$ cat src/rtl/store_drain_buffer.sv
// store_drain_buffer
//   Posted-store queue between the core memory stage and the data memory.
//   Stores are accepted into a DEPTH-entry circular queue and drained one
//   per cycle into the memory write port. Loads are checked against the
//   queued stores so the core never observes stale memory contents.
//
//   Optional feature macro: STORE_FWD_EN
//     defined   : loads forward from the youngest matching queued store,
//                 the drain yields the port to loads, ldStall is tied low.
//     undefined : no compare logic; a load with stores pending is stalled
//                 while the queue keeps draining until it is empty.
//
// Ports
//   clk, reset      clock, synchronous active-low reset
//   stValid/stReady store handshake; stAddr/stData store byte address/data
//   ldReq, ldAddr   load this cycle (claims the memory port), byte address
//   ldHit, ldData   forwarded store data for the load
//   ldStall         core must retry the load next cycle
//   memWrEn/memAddr/memData  data memory write port
//   empty, count    queue occupancy
module store_drain_buffer #(
  parameter int DATA_BIT_WIDTH = 32,
  parameter int DMEMADDRBITS   = 13,
  parameter int DMEMWORDBITS   = 2,
  parameter int DEPTH          = 4,
  parameter int PTR_BITS       = 2
) (
  input  logic                      clk,
  input  logic                      reset,
  input  logic                      stValid,
  output logic                      stReady,
  input  logic [DATA_BIT_WIDTH-1:0] stAddr,
  input  logic [DATA_BIT_WIDTH-1:0] stData,
  input  logic                      ldReq,
  input  logic [DATA_BIT_WIDTH-1:0] ldAddr,
  output logic                      ldHit,
  output logic [DATA_BIT_WIDTH-1:0] ldData,
  output logic                      ldStall,
  output logic                      memWrEn,
  output logic [DATA_BIT_WIDTH-1:0] memAddr,
  output logic [DATA_BIT_WIDTH-1:0] memData,
  output logic                      empty,
  output logic [PTR_BITS:0]         count
);

  typedef struct packed {
    logic [DATA_BIT_WIDTH-1:0] addr;
    logic [DATA_BIT_WIDTH-1:0] data;
  } ent_t;

  localparam logic [PTR_BITS:0] FULL_CNT = (PTR_BITS+1)'(DEPTH);

  ent_t [DEPTH-1:0]    ent;
  logic [PTR_BITS-1:0] head, tail;
  logic [PTR_BITS:0]   cnt;
  logic                push, pop, pending;

  // Occupancy alone decides full/empty; the pointers just wrap.
  assign pending = reset && (cnt != '0);
  assign stReady = reset && (cnt != FULL_CNT);
  assign push    = stValid && stReady;
  assign pop     = memWrEn;

  // The count register only clears on the reset edge, so the visible
  // occupancy is forced to zero for the whole time reset is held low.
  assign count   = reset ? cnt : '0;
  assign empty   = !pending;

  assign memAddr = ent[head].addr;
  assign memData = ent[head].data;

  always_ff @(posedge clk) begin
    if (!reset) begin
      head <= '0;
      tail <= '0;
      cnt  <= '0;
    end else begin
      if (push) tail <= tail + 1'b1;
      if (pop)  head <= head + 1'b1;
      case ({push, pop})
        2'b10:   cnt <= cnt + 1'b1;
        2'b01:   cnt <= cnt - 1'b1;
        default: cnt <= cnt;
      endcase
    end
  end

  // Entry storage carries no reset: contents are don't-care until written.
  always_ff @(posedge clk) begin
    if (push) ent[tail] <= '{addr: stAddr, data: stData};
  end

  logic unused_ldaddr;
  assign unused_ldaddr = ^ldAddr;

`ifdef STORE_FWD_EN
  logic [DEPTH-1:0] match;

  // Raw word-address compare per entry; validity is applied by age below.
  for (genvar i = 0; i < DEPTH; i++) begin : g_cmp
    assign match[i] = (ent[i].addr[DMEMADDRBITS-1:DMEMWORDBITS] ==
                       ldAddr[DMEMADDRBITS-1:DMEMWORDBITS]);
  end

  // Walk entries oldest to youngest so the youngest valid match wins.
  // The head entry stays valid even while it is being popped.
  always_comb begin
    logic [PTR_BITS-1:0] idx;
    ldHit  = 1'b0;
    ldData = '0;
    idx    = '0;
    for (int k = 0; k < DEPTH; k++) begin
      idx = head + PTR_BITS'(k);
      if (reset && ((PTR_BITS+1)'(k) < cnt) && match[idx]) begin
        ldHit  = 1'b1;
        ldData = ent[idx].data;
      end
    end
  end

  assign ldStall = 1'b0;
  assign memWrEn = pending && !ldReq;
`else
  // Without forwarding the load waits for the queue to empty, so the
  // drain keeps the port even while a load is being held.
  assign ldHit   = 1'b0;
  assign ldData  = '0;
  assign ldStall = ldReq && pending;
  assign memWrEn = pending;
`endif

endmodule

$ cat config.mk
export PLATFORM = ihp-sg13g2
export DESIGN_NAME = store_drain_buffer
export DESIGN_NICKNAME = d
export VERILOG_FILES = /design/src/rtl/store_drain_buffer.sv
export SDC_FILE = /design/constraint.sdc
export NUM_CORES = 1
export LEC_CHECK = 0
export BUFFER_PORTS_ARGS = -buffer_cell sg13g2_buf_2
export CAP_MARGIN = 20
export CORE_ASPECT_RATIO = 1.5
export CORE_MARGIN = 20
export CORE_UTILIZATION = 59
export DETAILED_ROUTE_END_ITERATION = 6
export PLACE_DENSITY = 0.85
export SKIP_CTS_REPAIR_TIMING = 1
export SYNTH_ARGS = -nofsm -noshare
export SYNTH_HDL_FRONTEND = slang
export SYNTH_SLANG_ARGS = --single-unit
$ cat constraint.sdc
create_clock -name clk -period 3.48 [get_ports clk]
set_input_delay 0.696 -clock clk [delete_from_list [all_inputs] [get_ports clk]]
set_output_delay 0.696 -clock clk [all_outputs]
set_load 0.01 [all_outputs]
==> out/results.ini, run 1 <==
[routing]
antenna_left = 0
vias = 6345
wirelength_mm = 34.7
drtIter0Drc = 230
dr.pass1.iters = 4
viasPerCell = 5.44
routedWlPerCell_um = 29.8
drc = 0

[placed_design]
portBuffers = 138
pre_cts_ws_ns = 1.20
dp.cells = 1117
dpl.hpwl_mm = 26.2
globalplace.congestion = 0.525
place_area_um2 = 24200

[yosys]
syn_avg_cell_area_um2 = 30.7
ys_ff_latch = 263
synth.yosys.seq_area_share = 0.598
syn_inst = 702
synth.most_common_cell = dfrbpq_1
yosys_warnings = 1
synth_top_area_frac = 0.598
synth_top_area_cell = dfrbpq_1
synth_ff_type = dfrbpq_1
synth.distinct_cells = 25
synth_area_leaders = dfrbpq_1 (60%), mux2_1 (22%), mux4_1 (11%)
synth_commonest_cells = dfrbpq_1 (263), mux2_1 (256), mux4_1 (64), buf_1 (41), buf_8 (21)
syn_area_um2 = 21500

[pwr]
irDropWorstVdd_v = 0.00945
combPwrFrac = 0.119
clock_power_share = 0.294
intPower_mw = 7.74
seqPwrFrac = 0.587
power.density_nw_per_um2 = 355
total_power_mw = 9.29
power_switching_share = 0.167
power.net_switching_mw = 1.55
leakage_nw = 815

[sta]
fin_crit_sh = 0.707
clock.fmax_ghz = 0.407
setup_slack_ns = 1.02
hold_viol = 0
setup_viol = 0
fin_setup_tns_ns = 0
drv_fanout = 0
relSlewSlack = 0.775
clock_skew_ns = 0.0125
rsz0062_at_grt = no
tightest_slew_ns = 0.565
post-route-min-period_ns = 2.46
finalMaxSlewViolations = 0
hold_ws_ns = 0.314

[global_routing]
grt_pass1_wl_mm = 53.9
use_metal4 = 0
grt_use_total = 0.0862
gr-total-overflow = 0
grt_use_metal2 = 0.214
grt-busiest-layer = Metal2
antenna_found_initial = 0
grt_max_degree = 9
use_metal3 = 0.139
grt_pass1_vias = 7396

[die]
initial_utilization = 0.601
die_w_um = 196
fp.coreArea_um2 = 35900
ios = 204
tap_cells = 0
die_y_um = 274
die_area_um2 = 53700
num_rows = 61

[clocking]
cts-root-buf = buf_8
cts_sinks = 263
cts_tree = built
cts_buffer_depth = 3
cts.htree.levels = 3
clock_latency_ns = 0.30
numCtsBuffers = 42
clkTransAtPathRegs_ns = 0.02

[worst_hold_path]
hold_class = reg -> reg

[job]
cap_violations = 0

[finish]
fin_util = 0.731
final_nets = 1261
drive_gt1_frac = 0.164
fin_area_um2 = 26200
area_growth_pct = 21.6
antenna-diode-count = 0
fillCellCount = 1375
final_cells = 1167

[worst_setup_path]
worstPathRequired_ns = 2.78
worstSetupPathType = reg -> out
cp-start-kind = flip-flop
crit_arrival_ns = 1.76
crit_fanout = 8
critical_path.endpoint_type = output pin

[status]
status = finished, final reports clean

[power groups by stage]
stage	combinational [mW]	clock (mW)	sequential, mW
final	1.11	2.74	5.45
after global routing	1.21	2.86	5.52
after CTS	1.12	2.75	5.46
after detailed placement	1.11	0	5.49
after global placement	1.08	0	5.46
after floorplan	0.830	0	5.37
[layout make-up]
class | count | area [µm²] | share of cell area
multi-input cells | 351 | 7390 | 0.282
repair buffers | 201 | 1710 | 0.0654
clock buffers | 49 | 2030 | 0.0774
tie cells | 296 | 2150 | 0.0820
inverters | 6 | 32.7 | 0.00125
clock inverters | 1 | 5.44 | 0.000208
flip-flops and latches | 263 | 12900 | 0.492
[final timing paths]
kind                              start     endpoint  slack, ns  cells after the start
worst min-delay path            ent[57]      ent[57]       0.31                      1
worst max register to register   cnt[1]     ent[145]       1.68                      6
worst min register to register  ent[57]      ent[57]       0.31                      1
worst max-delay path            head[0]  memAddr[26]       1.02                      4
[critical path: stages, from the launching register on]
cell      delay (ns)
dfrbpq_1        0.33
buf_1           0.40
buf_1           0.33
mux4_1          0.31
buf_2           0.10
[state kept, by name, indices dropped and copies added, names as in the netlist]
| signal | flops |
|---|---|
| ent | 256 |
| tail | 2 |
| head | 2 |
| cnt | 3 |
[cell usage in the layout, fill, tap and decap left out, types with 4 or more instances in the layout]
cell type	count
dfrbpq_1	263
tiehi	263
mux2_1	256
buf_2	140
mux4_1	64
buf_1	61
buf_16	40
tielo	33
buf_8	9
inv_1	7
nor2_1	4
and2_1	4
o21ai_1	4
[per-layer routing]
layer,wire [µm],vias to the layer above
Metal5,0,-
Metal4,434,0
Metal3,15600,34
Metal2,18700,2826
Metal1,-,3485
[logic make-up (layout without fill, tap and decap cells)]
logic type	after synthesis	in the layout	synth area share
DFF	263	263	0.598
AOI/OAI and AO/OA	9	9	0.00429
muxes	320	320	0.329
and+or+nand+nor	20	20	0.00851
buffers and inverters	86	257	0.0584
xor gates and xnor gates	2	2	0.00135
other	2	296	0.000674
(Power assumes the default switching activity.)
==> run 2, diff against run 1 <==
--- a/config.mk
+++ b/config.mk
@@ -9,9 +9,9 @@
 export CAP_MARGIN = 20
 export CORE_ASPECT_RATIO = 1.5
 export CORE_MARGIN = 20
-export CORE_UTILIZATION = 59
+export CORE_UTILIZATION = 51
 export DETAILED_ROUTE_END_ITERATION = 6
-export PLACE_DENSITY = 0.85
+export PLACE_DENSITY = 0.78
 export SKIP_CTS_REPAIR_TIMING = 1
 export SYNTH_ARGS = -nofsm -noshare
 export SYNTH_HDL_FRONTEND = slang
==> constraint.sdc (replaced) <==
create_clock -name clk -period 2.1 [get_ports clk]
set_input_delay 0.42 -clock clk [delete_from_list [all_inputs] [get_ports clk]]
set_output_delay 0.42 -clock clk [all_outputs]
set_load 0.01 [all_outputs]
==> out/results.ini, run 2 (synthesis results as in run 1) <==
[status]
status = finished, final reports clean

[finish]
fillCellCount = 1834
reg_top3 = ent (256), cnt (3)
largest_register = ent
drive_gt1_frac = 0.179
largest_register_ffs = 256
final_cell_mix = dfrbpq_1 (263), tiehi (263), mux2_1 (256)
final_nets = 1272
antenna-diode-count = 0
fin_util = 0.642
area_growth_pct = 22.7
final_cells = 1178

[worst_setup_path]
crit_fanout = 8
r2r-end = ent[60]
critical_path.endpoint_type = output pin
cp-start-kind = flip-flop
r2r-start = cnt[1]
worstSetupPathType = reg -> out
worstPathRequired_ns = 1.68
r2r_setup_slack_ns = 0.64
crit_arrival_ns = 1.42
r2r.worst_path.cells = 6

[sta]
fin_crit_sh = 0.874
tightest_slew_ns = 0.333
clock.fmax_ghz = 0.545
fin_setup_tns_ns = 0
drv_fanout = 0
hold_viol = 0
setup_slack_ns = 0.264
rsz0062_at_grt = no
post-route-min-period_ns = 1.84
clock_skew_ns = 0.00767
setup_viol = 0
finalMaxSlewViolations = 0
relSlewSlack = 0.867

[routing]
vias = 6340
dr.pass1.iters = 4
drtIter0Drc = 276
wirelength_mm = 35.2
drc = 0
antenna_left = 0
routedWlPerCell_um = 29.9
viasPerCell = 5.38

[clocking]
clock_latency_ns = 0.30
clkTransAtPathRegs_ns = 0.02
cts-root-buf = buf_8
cts_buffer_depth = 3
numCtsBuffers = 42
cts.htree.levels = 3
cts_tree = built
cts_sinks = 263

[pwr]
leakage_nw = 1130
irDropWorstVdd_v = 0.00495
power.density_nw_per_um2 = 583
total_power_mw = 15.4

[worst_hold_path]
hold_depth = 1
min-delay-start = ent[208]
hold_class = reg -> reg
whs_endpoint = ent[208]

[job]
cap_violations = 0

[global_routing]
grt_use_total = 0.0769
antenna_found_initial = 0
gr-total-overflow = 0
grt_pass1_wl_mm = 53.3
grt_max_degree = 9
grt_pass1_vias = 7447

[die]
num_rows = 65
fp.coreArea_um2 = 41200
die_area_um2 = 60600
die_y_um = 292
initial_utilization = 0.523
die_w_um = 208
ios = 204
tap_cells = 0

[placed_design]
portBuffers = 138
globalplace.congestion = 0.531
pre_cts_ws_ns = 0.417
dpl.hpwl_mm = 26.7
dp.cells = 1128

==> run 2: where the power goes <==
part           internal (mW)  switching (mW)
Combinational           1.21           0.648
Clock                   3.07            1.47
Sequential              8.57           0.449
Total                   12.8            2.57
==> run 2: layout make-up <==
| cell class | instances | area (µm²) | area share |
|---|---|---|---|
| Timing Repair Buffer | 212 | 1950 | 0.0738 |
| Multi-Input combinational cell | 351 | 7390 | 0.279 |
| Clock inverter | 1 | 5.44 | 0.000206 |
| Clock buffer | 49 | 2030 | 0.0767 |
| Inverter | 6 | 32.7 | 0.00124 |
| Tie cell | 296 | 2150 | 0.0813 |
| Sequential cell | 263 | 12900 | 0.487 |
==> run 2: through the flow <==
step,instance area (µm²),hold slack (ns)
5_1_grt,26400,0.293
3_3_place_gp,24400,0.308
3_5_place_dp,24400,0.309
2_1_floorplan,23700,0.290
6_report,26400,0.314
4_1_cts,26400,0.299
==> run 2: layer usage <==
layer,GRT usage,up-vias,wire [µm]
Metal1,-,3503,-
Metal4,0,0,106
Metal3,0.125,25,15800
Metal2,0.189,2812,19300
Metal5,0,-,0
==> run 2: how the worst max path moves through the flow <==
stage                        from     endpoint  depth (start not counted)  slack, ns
after global routing      head[0]  memAddr[22]                          3       0.15
after floorplan           head[0]   memAddr[0]                          4       0.77
final                     head[0]  memAddr[22]                          3       0.26
after detailed placement  stValid     ent[206]                          7       0.42
after CTS                 head[0]  memAddr[22]                          3       0.20
after global placement    stValid     ent[212]                          7       0.45
==> run 2: worst max-delay path, stage by stage (launching register included) <==
cell,delay (ns)
dfrbpq_1,0.38
buf_1,0.32
mux4_1,0.32
buf_2,0.10
==> run 3, diff against run 2 <==
--- a/config.mk
+++ b/config.mk
@@ -8,7 +8,6 @@
 export BUFFER_PORTS_ARGS = -buffer_cell sg13g2_buf_2
 export CAP_MARGIN = 20
 export CORE_ASPECT_RATIO = 1.5
-export CORE_MARGIN = 20
 export CORE_UTILIZATION = 51
 export DETAILED_ROUTE_END_ITERATION = 6
 export PLACE_DENSITY = 0.78
==> out/results.ini, run 3 (synthesis results as in run 1) <==
[placed_design]
portBuffers = 138
pre_cts_ws_ns = 0.335
globalplace.congestion = 0.534
dpl.hpwl_mm = 26.3

[finish]
reg_top3 = ent (256), cnt (3)
drive_gt1_frac = 0.178
largest_register = ent
antenna-diode-count = 0
fillCellCount = 1862
largest_register_ffs = 256
final_nets = 1274
area_growth_pct = 22.4
final_cell_mix = dfrbpq_1 (263), tiehi (263), mux2_1 (256)

[sta]
setup_slack_ns = 0.262
post-route-min-period_ns = 1.84
hold_ws_ns = 0.315
hold_viol = 0
finalMaxSlewViolations = 0
tightest_slew_ns = 0.410
relSlewSlack = 0.837
setup_viol = 0
clock.fmax_ghz = 0.544
clock_skew_ns = 0.0130
drv_fanout = 0
fin_crit_sh = 0.875
rsz0062_at_grt = no
fin_setup_tns_ns = 0

[pwr]
power_switching_share = 0.169
clock_power_share = 0.296
total_power_mw = 15.4
intPower_mw = 12.8
irDropWorstVdd_v = 0.00434
seqPwrFrac = 0.584
power.density_nw_per_um2 = 585
leakage_nw = 1170
power.net_switching_mw = 2.61
combPwrFrac = 0.120

[worst_setup_path]
cp-start-kind = flip-flop
critical_path.endpoint_type = output pin
cp_slowest_cell = mux4_1
crit_arrival_ns = 1.42
path_common_cell = buf_1
slowest_delay_ns = 0.27
worstSetupPathType = reg -> out
worstPathRequired_ns = 1.68
r2r.worst_path.cells = 6
crit_fanout = 8
crit_chain = buf_8, buf_1, buf_1, mux4_1, buf_2

[routing]
antenna_left = 0
dr.pass1.iters = 4
wirelength_mm = 35.3
drtIter0Drc = 292
viasPerCell = 5.46
routedWlPerCell_um = 30.0
drc = 0
vias = 6448

[clocking]
cts-root-buf = buf_8
cts_tree = built
numCtsBuffers = 42
cts_buffer_depth = 3
clkTransAtPathRegs_ns = 0.03
cts.htree.levels = 3
cts_sinks = 263
clock_latency_ns = 0.31

[status]
status = finished, final reports clean

[global_routing]
grt_max_degree = 9
grt_use_total = 0.0815
grt_pass1_vias = 7596
antenna_found_initial = 0
grt_pass1_wl_mm = 54.5
gr-total-overflow = 0

[die]
die_y_um = 287
ios = 204
tap_cells = 0
num_rows = 66
initial_utilization = 0.516
fp.coreArea_um2 = 41800
die_area_um2 = 58200
die_w_um = 203

[worst_hold_path]
hold_class = reg -> reg
hold_depth = 1

[job]
cap_violations = 0

[run 3: path summary, 6_finish.rpt]
check	slack (ns)	start	endpoint
worst max-delay path	0.26	head[0]	memAddr[14]
worst min-delay path	0.31	ent[246]	ent[246]
worst max register to register	0.57	cnt[1]	ent[14]
worst min register to register	0.31	ent[246]	ent[246]
[run 3: through the flow]
stage	util	instances	area, µm²
5_1_grt	0.631	1180	26400
2_1_floorplan	-	996	23700
6_report	0.631	1180	26400
3_3_place_gp	0.583	1130	24300
3_5_place_dp	0.583	1130	24300
4_1_cts	0.631	1180	26400
[run 3: critical path, delay by kind of cell, from the launching register on]
kind     cells  cell delay (ns)
buf+inv      4             0.64
flops        1             0.20
mux          1             0.27
[run 3: layout make-up]
class	instances	area (µm²)	area share
timing repair buffer	214	1890	0.0717
clock buffer	49	2030	0.0768
clock inverter	1	5.44	0.000206
tie	296	2150	0.0814
sequential	263	12900	0.488
inverter	6	32.7	0.00124
multi-input combinational	351	7390	0.280
[run 3: power groups by stage]
| stage | sequential, mW | clock, mW | combinational (mW) |
|---|---|---|---|
| 6_report | 9.02 | 4.58 | 1.85 |
| 5_1_grt | 9.13 | 4.80 | 2.02 |
| 4_1_cts | 9.04 | 4.61 | 1.87 |
| 3_5_place_dp | 9.08 | 0 | 1.84 |
| 3_3_place_gp | 9.04 | 0 | 1.81 |
| 2_1_floorplan | 8.89 | 0 | 1.38 |
[run 3: routing by layer]
metal | GRT usage | wire length [µm]
Metal2 | 0.205 | 19400
Metal3 | 0.130 | 15900
Metal4 | 0 | 62
Metal5 | 0 | 0
